[src/rtl/cla_addsub_pipe_pkg.sv]
// -----------------------------------------------------------------------------
// cla_pkg
// Shared definitions for the pipelined CLA adder/subtractor:
//   - op encodings presented on the operand-side bus
//   - flag bundle produced alongside each result
// -----------------------------------------------------------------------------
package cla_pkg;

  localparam logic [1:0] OP_ADD = 2'b00;
  localparam logic [1:0] OP_ADC = 2'b01;
  localparam logic [1:0] OP_SUB = 2'b10;
  localparam logic [1:0] OP_SBB = 2'b11;

  typedef struct packed {
    logic c;
    logic v;
    logic z;
    logic n;
  } flags_t;

endpackage

[src/rtl/cla_addsub_pipe_if.sv]
// -----------------------------------------------------------------------------
// cla_addsub_pipe_if
// Operand-side and result-side handshake bundle for cla_addsub_pipe.
//   in_valid/in_ready     : operand handshake (a, b, op, cin)
//   out_valid/out_ready   : result handshake (f, c, v, z, n)
// master : operand producer / result consumer (datapath around the block)
// slave  : the adder/subtractor itself
// -----------------------------------------------------------------------------
interface cla_addsub_pipe_if #(
  parameter int WIDTH = 16
);

  logic             in_valid;
  logic             in_ready;
  logic [WIDTH-1:0] a;
  logic [WIDTH-1:0] b;
  logic [1:0]       op;
  logic             cin;

  logic             out_valid;
  logic             out_ready;
  logic [WIDTH-1:0] f;
  logic             c;
  logic             v;
  logic             z;
  logic             n;

  modport master (
    output in_valid, a, b, op, cin, out_ready,
    input  in_ready, out_valid, f, c, v, z, n
  );

  modport slave (
    input  in_valid, a, b, op, cin, out_ready,
    output in_ready, out_valid, f, c, v, z, n
  );

endinterface

[src/rtl/cla4_group.sv]
// -----------------------------------------------------------------------------
// cla4_group
// Combinational 4-bit carry-lookahead group.
//   a, b : 4-bit operands
//   ci   : carry in
//   s    : 4-bit sum
//   co   : carry out of bit 3
//   g, p : group generate / propagate
// -----------------------------------------------------------------------------
module cla4_group (
  input  logic [3:0] a,
  input  logic [3:0] b,
  input  logic       ci,
  output logic [3:0] s,
  output logic       co,
  output logic       g,
  output logic       p
);

  logic [3:0] gen;
  logic [3:0] prop;
  logic [3:0] c;

  assign gen  = a & b;
  assign prop = a ^ b;

  assign c[0] = ci;
  assign c[1] = gen[0] | (prop[0] & ci);
  assign c[2] = gen[1] | (prop[1] & gen[0]) | (prop[1] & prop[0] & ci);
  assign c[3] = gen[2] | (prop[2] & gen[1]) | (prop[2] & prop[1] & gen[0])
              | (prop[2] & prop[1] & prop[0] & ci);

  assign g  = gen[3] | (prop[3] & gen[2]) | (prop[3] & prop[2] & gen[1])
            | (prop[3] & prop[2] & prop[1] & gen[0]);
  assign p  = &prop;
  assign co = g | (p & ci);

  assign s = prop ^ c;

endmodule

[src/rtl/cla_addsub_pipe.sv]
// -----------------------------------------------------------------------------
// cla_addsub_pipe
// Pipelined ADD/ADC/SUB/SBB unit. Operands are conditioned and registered on
// accept, then each stage adds one SW-bit slice (GPS chained CLA groups) and
// hands its carry to the next stage, so the carry ripples across cycles.
// Latency is STAGES cycles after the accept edge; one result per cycle.
//   clk  : clock
//   rst  : synchronous active-high reset
//   bus  : cla_addsub_pipe_if.slave (operand and result handshakes)
// Parameters: WIDTH (multiple of 4*GPS), GPS (CLA groups per stage, >= 1).
// -----------------------------------------------------------------------------
module cla_addsub_pipe #(
  parameter int WIDTH = 16,
  parameter int GPS   = 1
) (
  input  logic             clk,
  input  logic             rst,
  cla_addsub_pipe_if.slave bus
);

  import cla_pkg::*;

  localparam int SW     = 4 * GPS;
  localparam int STAGES = (GPS < 1) ? 1 : WIDTH / SW;

  if ((GPS < 1) || ((WIDTH % (4 * GPS)) != 0)) begin : g_param_check
    $error("cla_addsub_pipe: WIDTH must be a nonzero multiple of 4*GPS and GPS >= 1");
  end

  // Global enable: the whole pipe moves together; bubbles stay in place.
  logic adv;
  assign adv          = ~g_stage[STAGES-1].vld_q | bus.out_ready;
  assign bus.in_ready = adv;

  // Operand conditioning: subtraction is A + ~B + carry.
  logic             sub_op;
  logic             use_cin;
  logic             carry_in;
  logic [WIDTH-1:0] bx;

  assign sub_op   = (bus.op == OP_SUB) || (bus.op == OP_SBB);
  assign use_cin  = (bus.op == OP_ADC) || (bus.op == OP_SBB);
  assign carry_in = use_cin ? bus.cin : sub_op;
  assign bx       = sub_op ? ~bus.b : bus.b;

  logic             in_vld_q;
  logic             in_cy_q;
  logic [WIDTH-1:0] in_a_q;
  logic [WIDTH-1:0] in_b_q;

  always_ff @(posedge clk) begin
    if (rst) begin
      in_vld_q <= 1'b0;
      in_cy_q  <= 1'b0;
      in_a_q   <= '0;
      in_b_q   <= '0;
    end else if (adv) begin
      in_vld_q <= bus.in_valid;
      in_cy_q  <= carry_in;
      in_a_q   <= bus.a;
      in_b_q   <= bx;
    end
  end

  for (genvar k = 0; k < STAGES; k++) begin : g_stage
    // Operand bits not yet summed shrink by one slice per stage; bit 0 of
    // a_i/b_i is always bit k*SW of the original operand.
    localparam int REM = WIDTH - k * SW;

    logic             vld_i;
    logic             cy_i;
    logic [REM-1:0]   a_i;
    logic [REM-1:0]   b_i;
    logic [WIDTH-1:0] sum_i;

    if (k == 0) begin : g_src_in
      assign vld_i = in_vld_q;
      assign cy_i  = in_cy_q;
      assign a_i   = in_a_q;
      assign b_i   = in_b_q;
      assign sum_i = '0;
    end else begin : g_src_prev
      assign vld_i = g_stage[k-1].vld_q;
      assign cy_i  = g_stage[k-1].cy_q;
      assign a_i   = g_stage[k-1].g_fwd.a_q;
      assign b_i   = g_stage[k-1].g_fwd.b_q;
      assign sum_i = g_stage[k-1].sum_q;
    end

    logic [GPS:0]     gc;
    logic [SW-1:0]    s;
    logic [GPS-1:0]   unused_g;
    logic [GPS-1:0]   unused_p;
    logic [WIDTH-1:0] nxt_sum;

    assign gc[0] = cy_i;

    for (genvar gi = 0; gi < GPS; gi++) begin : g_grp
      cla4_group u_grp (
        .a  (a_i[gi*4 +: 4]),
        .b  (b_i[gi*4 +: 4]),
        .ci (gc[gi]),
        .s  (s[gi*4 +: 4]),
        .co (gc[gi+1]),
        .g  (unused_g[gi]),
        .p  (unused_p[gi])
      );
    end

    always_comb begin
      nxt_sum             = sum_i;
      nxt_sum[k*SW +: SW] = s;
    end

    logic             vld_q;
    logic             cy_q;
    logic [WIDTH-1:0] sum_q;

    always_ff @(posedge clk) begin
      if (rst) begin
        vld_q <= 1'b0;
        cy_q  <= 1'b0;
        sum_q <= '0;
      end else if (adv) begin
        vld_q <= vld_i;
        cy_q  <= gc[GPS];
        sum_q <= nxt_sum;
      end
    end

    if (k < STAGES - 1) begin : g_fwd
      logic [REM-SW-1:0] a_q;
      logic [REM-SW-1:0] b_q;

      always_ff @(posedge clk) begin
        if (rst) begin
          a_q <= '0;
          b_q <= '0;
        end else if (adv) begin
          a_q <= a_i[REM-1:SW];
          b_q <= b_i[REM-1:SW];
        end
      end
    end
  end

  // Carry into the MSB is recovered from the MSB sum: s = a ^ b ^ cin.
  localparam int L = STAGES - 1;

  logic   msb_cin;
  flags_t nxt_flags;
  flags_t flags_q;

  assign msb_cin = g_stage[L].a_i[SW-1] ^ g_stage[L].b_i[SW-1] ^ g_stage[L].s[SW-1];

  always_comb begin
    nxt_flags.c = g_stage[L].gc[GPS];
    nxt_flags.v = msb_cin ^ g_stage[L].gc[GPS];
    nxt_flags.z = ~|g_stage[L].nxt_sum;
    nxt_flags.n = g_stage[L].nxt_sum[WIDTH-1];
  end

  always_ff @(posedge clk) begin
    if (rst) begin
      flags_q <= '0;
    end else if (adv) begin
      flags_q <= nxt_flags;
    end
  end

  assign bus.out_valid = g_stage[L].vld_q;
  assign bus.f         = g_stage[L].sum_q;
  assign bus.c         = flags_q.c;
  assign bus.v         = flags_q.v;
  assign bus.z         = flags_q.z;
  assign bus.n         = flags_q.n;

endmodule
[src/flat_wrapper.sv]
// flat-port wrapper written by rule: the top's interface ports become plain ports
module cla_addsub_pipe_flat import cla_pkg::*;
#(
  parameter int WIDTH = 16,
  parameter int GPS   = 1
)
  (clk, rst, bus_in_valid, bus_a, bus_b, bus_op, bus_cin, bus_out_ready, bus_in_ready, bus_out_valid, bus_f, bus_c, bus_v, bus_z, bus_n);
  cla_addsub_pipe_if #(.WIDTH(WIDTH)) bus_i ();
  input  logic clk;
  input  logic rst;
  input wire logic [$bits(bus_i.in_valid)-1:0] bus_in_valid;
  input wire logic [$bits(bus_i.a)-1:0] bus_a;
  input wire logic [$bits(bus_i.b)-1:0] bus_b;
  input wire logic [$bits(bus_i.op)-1:0] bus_op;
  input wire logic [$bits(bus_i.cin)-1:0] bus_cin;
  input wire logic [$bits(bus_i.out_ready)-1:0] bus_out_ready;
  output wire logic [$bits(bus_i.in_ready)-1:0] bus_in_ready;
  output wire logic [$bits(bus_i.out_valid)-1:0] bus_out_valid;
  output wire logic [$bits(bus_i.f)-1:0] bus_f;
  output wire logic [$bits(bus_i.c)-1:0] bus_c;
  output wire logic [$bits(bus_i.v)-1:0] bus_v;
  output wire logic [$bits(bus_i.z)-1:0] bus_z;
  output wire logic [$bits(bus_i.n)-1:0] bus_n;
  assign bus_i.in_valid = bus_in_valid;
  assign bus_i.a = bus_a;
  assign bus_i.b = bus_b;
  assign bus_i.op = bus_op;
  assign bus_i.cin = bus_cin;
  assign bus_i.out_ready = bus_out_ready;
  assign bus_in_ready = bus_i.in_ready;
  assign bus_out_valid = bus_i.out_valid;
  assign bus_f = bus_i.f;
  assign bus_c = bus_i.c;
  assign bus_v = bus_i.v;
  assign bus_z = bus_i.z;
  assign bus_n = bus_i.n;
  cla_addsub_pipe #(.WIDTH(WIDTH), .GPS(GPS)) u_core (.clk(clk), .rst(rst), .bus(bus_i));
endmodule
[config.mk]
export PLATFORM = asap7
export DESIGN_NAME = cla_addsub_pipe_flat
export DESIGN_NICKNAME = d
export VERILOG_FILES = /design/src/rtl/cla_addsub_pipe_pkg.sv /design/src/rtl/cla_addsub_pipe_if.sv /design/src/rtl/cla4_group.sv /design/src/rtl/cla_addsub_pipe.sv /design/src/flat_wrapper.sv
export SDC_FILE = /design/constraint.sdc
export NUM_CORES = 1
export LEC_CHECK = 0
export ABC_AREA = 1
export ABC_CLOCK_PERIOD_IN_PS = 670
export BUFFER_PORTS_ARGS = -buffer_cell BUFx2_ASAP7_75t_R
export CORE_UTILIZATION = 64
export CORNER = TC
export DETAILED_ROUTE_END_ITERATION = 6
export PLACE_DENSITY = 0.93
export SLEW_MARGIN = 5
export SYNTH_ARGS = -nofsm -noshare
export SYNTH_HDL_FRONTEND = slang
export SYNTH_SLANG_ARGS = --single-unit
[constraint.sdc]
# times in ps, capacitances in fF
create_clock -name clk -period 670 [get_ports clk]
set_input_delay 33.5 -clock clk [delete_from_list [all_inputs] [get_ports clk]]
set_output_delay 33.5 -clock clk [all_outputs]
set_load 10 [all_outputs]
==> results.ini, run 1 <==
[grt]
grt_remaining_overflow = 0
grt_pass1_wl_um = 2300
grt_max_degree = 98
grt_pass1_vias = 5052
grt.total_usage = 0.0985

[critical_path]
end_kind = register
crit_fanout = 64
crit_type = reg2reg
worstReg2RegStart = u_core.bus.out_valid$_SDFFE_PP0P_
r2r_end = u_core.g_stage[2].g_fwd.b_q[2]$_SDFFE_PP0P_
crit_required_ps = 732
r2r_slack_ps = 217
arrival_ps = 514
worstSetupStartpointType = register
reg2reg_depth = 4

[timing]
finalSetupViolations = 0
tns_ps = 0
slew_violations = 0
period_needed_ps = 453
relSlewSlack = 0.103
period_share = 0.676
fin_skew_ps = 5.57
max_freq_mhz = 2210
finalHoldViolCount = 0
worst_slew_pin_slew_ps = 287
grt_setup_unrepaired = false
worst_slack_ps = 217

[synth]
yosysSeqAreaShare = 0.463
netlist_top_cells_area = DFFHQNx1 46%, AOI21x1 14%, AO21x1 10%
yosys_warnings = 1
synth_seq_cells = 132
synth_top_area_cell = DFFHQNx1
synth_area_um2 = 83.2
syn_inst = 566
postSynthAreaPerCell_um2 = 0.147
yosysTopAreaCellShare = 0.463
synthesis.nets = 617
synth_cell_types = 24

[drt]
wl_m2_um = 484
initialDrtViolationCount = 134
drc = 0
first_pass_iters = 3
ant_nets = 0
wl_m4_um = 102
wl_m3_um = 711
vias_per_cell = 6.86
vias = 5200
routed_wl_um = 1350
wire_per_inst_um = 1.78

[clocking]
numCtsBuffers = 17
clockRootBuffer = BUFx4
cts_max_level = 4
cts_sinks = 132
cts_tree = built
clockBufferDepth = 2
clkTransAtPathRegs_ps = 14
cts_setup_buffers = 0
clk_latency_ps = 83

[final_layout]
finalNonFillerCells = 758
area_growth_syn_to_layout_pct = 13.1
n_fill_cell = 498
final_util = 0.749
layout.nets = 716
drive_above_1_share = 0.359
finalInstanceArea_um2 = 94.1
antenna_cells = 0

[floorplanning]
die-area_um2 = 180
fp-row-count = 41
initial_utilization = 0.663
core_um2 = 126
ios = 61
die_w_um = 13.4
dieHeight_um = 13.4

[pwr]
p_clk_frac = 0.398
sw_frac_of_total = 0.237
power_density_nw_per_um2 = 5950
switchingPower_uw = 133
internal_power_uw = 427
combPwrFrac = 0.129
ir_drop_mv = 2.71
p_leak_uw = 0.0803
seqPwrFrac = 0.473

[placed_design]
gp_congestion = 0.545
place_inst = 666
dp_hpwl_um = 821
placed_cell_area_um2 = 84.8
port_buffers = 60
place_ws_ps = 235

[hold_path]
hold_start = bus_a[6]
hold_class = in2reg
hold_path_end = u_core.g_stage[0].a_i[6]$_SDFFE_PP0P_
hold_depth = 4

[run]
drv_cap = 0

[outcome]
status = finished clean

## metal layers
layer / share of wire / global-route usage
M5: 0.038 / 0.0398
M7: 0 / 0
M6: 0 / 0
M3: 0.53 / 0.203
M4: 0.076 / 0.0332
M2: 0.36 / 0.206
## registers in the layout, summed over array words and instances (netlist names)
| name | cells |
|---|---|
| u_core.bus.c | 1 |
| u_core.g_stage.g_fwd.a_q | 24 |
| u_core.bus.f | 15 |
| u_core.bus.v | 1 |
| u_core.g_stage.cy_i | 1 |
| u_core.bus.z | 1 |
| u_core.g_stage.cy_q | 3 |
| u_core.bus.out_valid | 1 |
| u_core.g_stage.a_i | 16 |
| u_core.g_stage.b_i | 16 |
| u_core.g_stage.sum_q | 24 |
| u_core.g_stage.g_fwd.b_q | 24 |
| u_core.bus.n | 1 |
| u_core.g_stage.vld_q | 3 |
| u_core.g_stage.vld_i | 1 |
## through the flow
step / total power (uW) / hold slack (ps)
2_1_floorplan: 328 / 48.6
3_3_place_gp: 336 / 51.1
3_5_place_dp: 337 / 52.0
4_1_cts: 560 / 5.65
5_1_grt: 573 / 3.37
6_report: 560 / 6.54
## final cells by class
type / count / area (um^2) / share of cell area
sequential: 132 / 38.5 / 0.409
multi-input combinational: 330 / 36.6 / 0.389
timing repair buffer: 125 / 9.16 / 0.0973
clock buffer: 28 / 4.65 / 0.0494
inverter: 59 / 2.67 / 0.0284
tap: 82 / 2.39 / 0.0254
clock inverter: 2 / 0.146 / 0.00155
## worst max-delay path, cell delays in order, from the launching register on
cell and delay (ps):
DFFHQNx1 61, NOR2x2 78, INVx5 75, BUFx3 109, AOI21x1 32
## synth_stat cells
cell	number
OA21x2	40
DFFHQNx1	132
BUFx12f	9
AND3x1	2
BUFx3	18
AO21x1	98
AOI22x1	4
XNOR2x2	15
FAx1	12
INVx1	57
AOI21x1	101
NAND3x1	1
BUFx4f	2
XOR2x2	9
AND2x2	2
NOR2x1	5
BUFx2	14
BUFx6f	2
NAND2x1	21
OA22x2	4
NOR2x2	1
OA211x2	15
INVx3	1
INVx5	1
## layout by cell type, fill, tap and decap left out
cell and count:
BUFx10 18, NAND3x1 1, NOR2x1 5, OA22x2 4, BUFx4f 5, AO21x1 98
AOI22x1 4, INVx1 57, NAND2x1 21, INVx3 3, BUFx2 126, OA21x2 40
FAx1 12, XOR2x2 9, AOI21x1 101, DFFHQNx1 132, BUFx3 3, AND3x1 2
AND2x2 2, BUFx4 1, OA211x2 15, XNOR2x2 15, INVx5 1, NOR2x2 1
## power by group through the flow
stage               clock network [uW]  logic [uW]  registers, uW
floorplan                            0        57.8            270
global route                       232        75.4            266
finish                             223        72.2            265
global placement                     0        64.4            271
CTS                                224        71.7            265
detailed placement                   0        65.4            271
## what timing repair did
item                      CTS  global route
gates resized for setup     0             0
hold buffers               62             0
hold endpoints to repair   34             0
## worst max-delay path by stage
stage                                           startpoint                                     endpoint  slack, ps  depth (start not counted)
6_report                 u_core.bus.out_valid$_SDFFE_PP0P_  u_core.g_stage[2].g_fwd.b_q[2]$_SDFFE_PP0P_        217                          4
5_1_grt                  u_core.bus.out_valid$_SDFFE_PP0P_        u_core.g_stage[0].b_i[8]$_SDFFE_PP0P_        205                          4
4_1_cts                  u_core.bus.out_valid$_SDFFE_PP0P_                                 bus_in_ready        234                          3
3_5_place_dp             u_core.bus.out_valid$_SDFFE_PP0P_                u_core.bus.f[12]$_SDFFE_PP0P_        235                          4
3_3_place_gp             u_core.bus.out_valid$_SDFFE_PP0P_                u_core.bus.f[12]$_SDFFE_PP0P_        243                          4
2_1_floorplan  u_core.g_stage[2].g_fwd.b_q[0]$_SDFFE_PP0P_                    u_core.bus.z$_SDFFE_PP0P_        355                          9
## cells by family (layout without fill, tap and decap cells)
group | after synthesis | count (layout) | share of synthesized area
buffers and inverters | 104 | 214 | 0.0979
adder cells (fa/ha/maj) | 12 | 12 | 0.0294
XOR/XNOR | 24 | 24 | 0.0463
AND/OR/NAND/NOR | 32 | 32 | 0.0352
AO/OA/AOI/OAI | 262 | 262 | 0.329
flip-flops | 132 | 132 | 0.463
Power figures use the tool's default switching activity.
==> run 2: changes to the inputs <==
ABC_AREA = 0   (was 1)
ABC_CLOCK_PERIOD_IN_PS = 380   (was 670)
CORE_UTILIZATION = 53   (was 64)
PLACE_DENSITY = 0.83   (was 0.93)
clock period = 380 ps   (was 670 ps; I/O delays follow)
==> run 2 against run 1 <==
Compared with the run above: fmax grew 26%; register-to-register slack got worse by 200 ps; cell area is 1.7% higher.
==> results.ini, run 2 <==
[outcome]
status = finished clean

[timing]
fin_skew_ps = 9.54
period_share = 0.946
slew_violations = 0
grt_setup_unrepaired = false
relSlewSlack = 0.334
period_needed_ps = 359
tns_ps = 0
max_freq_mhz = 2780
finalSetupViolations = 0
finalHoldViolCount = 0
worst_slew_pin_slew_ps = 213

[final_layout]
layout_commonest_cell = DFFHQNx1
drive_above_1_share = 0.476
reg_top3 = u_core.g_stage.g_fwd.a_q x24, u_core.g_stage.g_fwd.b_q x24, u_core.g_stage.sum_q x24
area_growth_syn_to_layout_pct = 17.0
mostFrequentLayoutCells = 132 x DFFHQNx1, 129 x BUFx2, 125 x OA211x2, 117 x NAND2x1, 91 x INVx1
layout.nets = 749
seqCellArea_um2 = 38.5
n_fill_cell = 697
antenna_cells = 0
multiInputGateArea_um2 = 35.5

[grt]
grt_pass1_wl_um = 2110
grt_pass1_vias = 4814
grt.total_usage = 0.0773
grt_max_degree = 100
grt_remaining_overflow = 0

[drt]
initialDrtViolationCount = 227
wire_per_inst_um = 1.58
ant_nets = 0
vias = 5100
routed_wl_um = 1260
drc = 0
first_pass_iters = 4
vias_per_cell = 6.38

[critical_path]
crit_required_ps = 451
end_kind = register
crit_fanout = 2
arrival_ps = 430
crit_type = reg2reg
worstSetupStartpointType = register

[synth]
synth_area_um2 = 81.8
yosysMostFrequentCell = DFFHQNx1
yosys_warnings = 1
netlist_top_cells_area = DFFHQNx1 47%, OA211x2 18%, NAND2x1 13%
synth_common_cells = 132 x DFFHQNx1, 125 x OA211x2, 117 x NAND2x1, 92 x INVx1, 33 x BUFx2
synth_seq_cells = 132
async_flop_share = 0
postSynthAreaPerCell_um2 = 0.138
syn_inst = 591
synthesis.nets = 642
synth_cell_types = 25
synth-main-ff-cell = DFFHQNx1
yosysTopAreaCellShare = 0.471
yosysSeqAreaShare = 0.471
synth_top_area_cell = DFFHQNx1

[clocking]
cts_sinks = 132
numCtsBuffers = 17
cts_max_level = 4
clk_latency_ps = 86
clkTransAtPathRegs_ps = 14
cts_setup_buffers = 0
clockBufferDepth = 2
cts_tree = built
clockRootBuffer = BUFx4

[floorplanning]
initial_utilization = 0.544
ios = 61
die_w_um = 14.4
core_um2 = 150
dieHeight_um = 14.4
die-area_um2 = 208
fp-row-count = 45

[hold_path]
hold_class = in2reg

[pwr]
power_density_nw_per_um2 = 10200
ir_drop_mv = 3.60
p_leak_uw = 0.0883
total_power_uw = 979

[placed_design]
dp_hpwl_um = 793
port_buffers = 60
gp_congestion = 0.510

[run]
drv_cap = 0

run 2: cell count changes after synthesis, sizes merged, moves of 8 or more:
cell,delta
AO21,-93
AOI21,-100
INV,+34
MAJ,+8
NAND2,+96
OA21,-38
OA211,+110
run 2: layer usage:
layer	wire length, um	GRT usage	part of all wire
M6	0	0	0
M3	614	0.146	0.49
M7	0	0	0
M4	126	0.0341	0.10
M2	491	0.174	0.39
M5	29	0.0251	0.023
run 2: report_power, final:
part           leakage [uW]  internal, uW  switching [uW]  total [uW]
Clock               0.00675           242             151         393
Combinational        0.0520          67.1            54.9         122
Sequential           0.0295           447            17.0         464
Total                0.0883           756             223         979
run 2: repair_timing:
item	4_1_cts	5_1_grt
hold buffers	53	10
resized for setup	0	0
hold endpoints to repair	37	10
run 2: cell type report:
cell class | instances | share of cell area
repair buffers | 133 | 0.105
clock buffers | 29 | 0.0489
inverters | 93 | 0.0431
flip-flops and latches | 132 | 0.402
multi-input cells | 321 | 0.371
clock inverters | 2 | 0.00152
well taps | 90 | 0.0274
run 2: cells by family (layout without fill, tap and decap cells):
kind of cell	Yosys count	in the layout	synth area share
AND/OR/NAND/NOR	143	143	0.155
buffers and inverters	138	257	0.0952
AO/OA/AOI/OAI	134	134	0.190
flip-flops	132	132	0.471
XOR/XNOR	24	24	0.0471
adder cells (fa/ha/maj)	20	20	0.0428
run 2: per-stage QoR:
step	hold slack, ps	util	setup WS, ps	std cells	area [um^2]
2_1_floorplan	14.7	-	4.93	591	81.8
3_3_place_gp	45.6	0.574	23.6	706	86.2
3_5_place_dp	45.8	0.574	16.2	706	86.2
4_1_cts	0.0341	0.632	19.0	790	94.9
5_1_grt	2.06	0.637	6.44	800	95.7
6_report	3.61	0.637	20.6	800	95.7
run 2: final timing paths:
path,start,end,slack (ps),cells past startpoint
min reg2reg,u_core.bus.f[14]$_SDFFE_PP0P_,u_core.bus.f[14]$_SDFFE_PP0P_,56,1
max reg2reg,u_core.g_stage[2].g_fwd.a_q[0]$_SDFFE_PP0P_,u_core.bus.z$_SDFFE_PP0P_,21,10
max,u_core.g_stage[2].g_fwd.a_q[0]$_SDFFE_PP0P_,u_core.bus.z$_SDFFE_PP0P_,21,10
min,bus_a[3],u_core.g_stage[0].a_i[3]$_SDFFE_PP0P_,4,4
run 2: critical path, cell delays in order, from the launching register on:
cell and delay (ps):
DFFHQNx1 56, MAJx2 35, MAJx2 27, INVx1 14, FAx1 22, INVx1 23, FAx1 54, AND2x2 30
AND5x1 41, AND4x1 31, AO21x1 16
==> run 3: changes to the inputs <==
HOLD_SLACK_MARGIN = 8.0   (was not set)
==> run 3 against run 2 <==
Compared with the run above: worst hold slack better by 6.8 ps; clock skew is 0.26 ps higher; sequential share of layout area is 0.42 points lower; critical endpoint unchanged; wire length is 3.3% higher; power is 0.33% higher; combinational power hardly changed; non-clock buffer count is 14 higher; critical path type unchanged.
==> results.ini, run 3 (synthesis results as in run 2) <==
[pwr]
sw_frac_of_total = 0.228
p_leak_uw = 0.0894
combPwrFrac = 0.127
switchingPower_uw = 224
p_clk_frac = 0.400
internal_power_uw = 758
power_density_nw_per_um2 = 10200
seqPwrFrac = 0.473
ir_drop_mv = 3.60

[clocking]
clk_latency_ps = 86
numCtsBuffers = 17
cts_sinks = 132
cts_max_level = 4
clockRootBuffer = BUFx4
cts_tree = built
cts_setup_buffers = 0
clockBufferDepth = 2
clkTransAtPathRegs_ps = 14

[critical_path]
worstPathBufferInverterCount = 2
crit_type = reg2reg
crit_required_ps = 451
arrival_ps = 430
crit_family = adder cells
crit_fanout = 2
crit_chain = MAJx2 -> MAJx2 -> INVx1 -> FAx1 -> INVx1 -> FAx1 -> AND2x2 -> AND5x1 -> AND4x1 -> AO21x1
worstReg2RegStart = u_core.g_stage[2].g_fwd.a_q[0]$_SDFFE_PP0P_
end_kind = register
slowest_delay_ps = 56
worstSetupStartpointType = register
slowest_stage = DFFHQNx1
crit_start = u_core.g_stage[2].g_fwd.a_q[0]$_SDFFE_PP0P_

[drt]
wl_m4_um = 121
wl_m3_um = 648
ant_nets = 0
vias = 5196
first_pass_iters = 4
wire_per_inst_um = 1.60
drc = 0
initialDrtViolationCount = 206
vias_per_cell = 6.38
routed_wl_um = 1300
wl_m2_um = 497

[grt]
grt_pass1_wl_um = 2200
grt_pass1_vias = 4971
grt_max_degree = 100
grt_remaining_overflow = 0
grt.total_usage = 0.0806

[final_layout]
finalNonFillerCells = 814
area_growth_syn_to_layout_pct = 18.2
layout_commonest_cell = BUFx2
finalInstanceArea_um2 = 96.7
antenna_cells = 0
n_fill_cell = 712
mostFrequentLayoutCells = 143 x BUFx2, 132 x DFFHQNx1, 125 x OA211x2, 117 x NAND2x1, 91 x INVx1
reg_top3 = u_core.g_stage.g_fwd.a_q x24, u_core.g_stage.g_fwd.b_q x24, u_core.g_stage.sum_q x24
layout.nets = 763
drive_above_1_share = 0.486

[timing]
period_needed_ps = 359
worst_slack_ps = 21.0
finalHoldViolCount = 0
whs_ps = 10.4
period_share = 0.945
max_freq_mhz = 2790
slew_violations = 0
grt_setup_unrepaired = false
fin_skew_ps = 9.79
worst_slew_pin_slew_ps = 258
tns_ps = 0
finalSetupViolations = 0
relSlewSlack = 0.192

[placed_design]
dp_hpwl_um = 793
place_inst = 706
port_buffers = 60
place_ws_ps = 16.2
gp_congestion = 0.510
placed_cell_area_um2 = 86.2

[hold_path]
hold_class = in2reg
hold_start = bus_b[3]

[floorplanning]
ios = 61
initial_utilization = 0.544
die_w_um = 14.4
die-area_um2 = 208
dieHeight_um = 14.4
core_um2 = 150
fp-row-count = 45

[outcome]
status = finished clean

[run]
drv_cap = 0

[run 3: power by group through the flow]
stage	Clock [uW]	Combinational, uW	Sequential (uW)
floorplan	0	95.1	474
global placement	0	109	476
detailed placement	0	110	476
CTS	396	124	465
global route	408	131	466
finish	393	125	465
[run 3: path summary, 6_finish.rpt]
| check | endpoint | slack (ps) | depth (start not counted) |
|---|---|---|---|
| hold reg to reg | u_core.bus.f[14]$_SDFFE_PP0P_ | 57 | 1 |
| setup reg to reg | u_core.bus.z$_SDFFE_PP0P_ | 21 | 10 |
| setup / recovery | u_core.bus.z$_SDFFE_PP0P_ | 21 | 10 |
| hold / removal | u_core.g_stage[0].b_i[3]$_SDFFE_PP0P_ | 10 | 5 |
[run 3: per-stage QoR]
step           total power, uW   util
3_5_place_dp               587  0.574
5_1_grt                   1000  0.643
3_3_place_gp               585  0.574
2_1_floorplan              569      -
4_1_cts                    984  0.642
6_report                   983  0.643
[run 3: worst register-to-register path, delay by kind of cell, from the launching register on]
kind                       cells  stage delay (ps)
AOI/OAI and AO/OA              1               16
adders and majority gates      4              139
buffers and inverters          2               37
DFF                            1               56
and+or+nand+nor                3              101
[run 3: layer usage]
layer / part of all wire / vias up / global-route usage
M1: - / 2146 / -
M2: 0.38 / 2760 / 0.177
M3: 0.50 / 258 / 0.157
M4: 0.093 / 32 / 0.0349
M5: 0.026 / 0 / 0.0265
M6: 0 / 0 / 0
M7: 0 / - / 0
[run 3: repair_timing]
item                                   4_1_cts  5_1_grt
hold buffers                                74        3
resized for setup                            0        0
endpoints found under the hold margin       37        3
[run 3: cell type report]
class	instances	area, um^2	share of cell area
tap	90	2.62	0.0271
inverter	93	4.13	0.0427
timing repair buffer	147	11.1	0.115
clock inverter	2	0.146	0.00151
sequential	132	38.5	0.398
multi-input combinational	321	35.5	0.367
clock buffer	29	4.68	0.0484
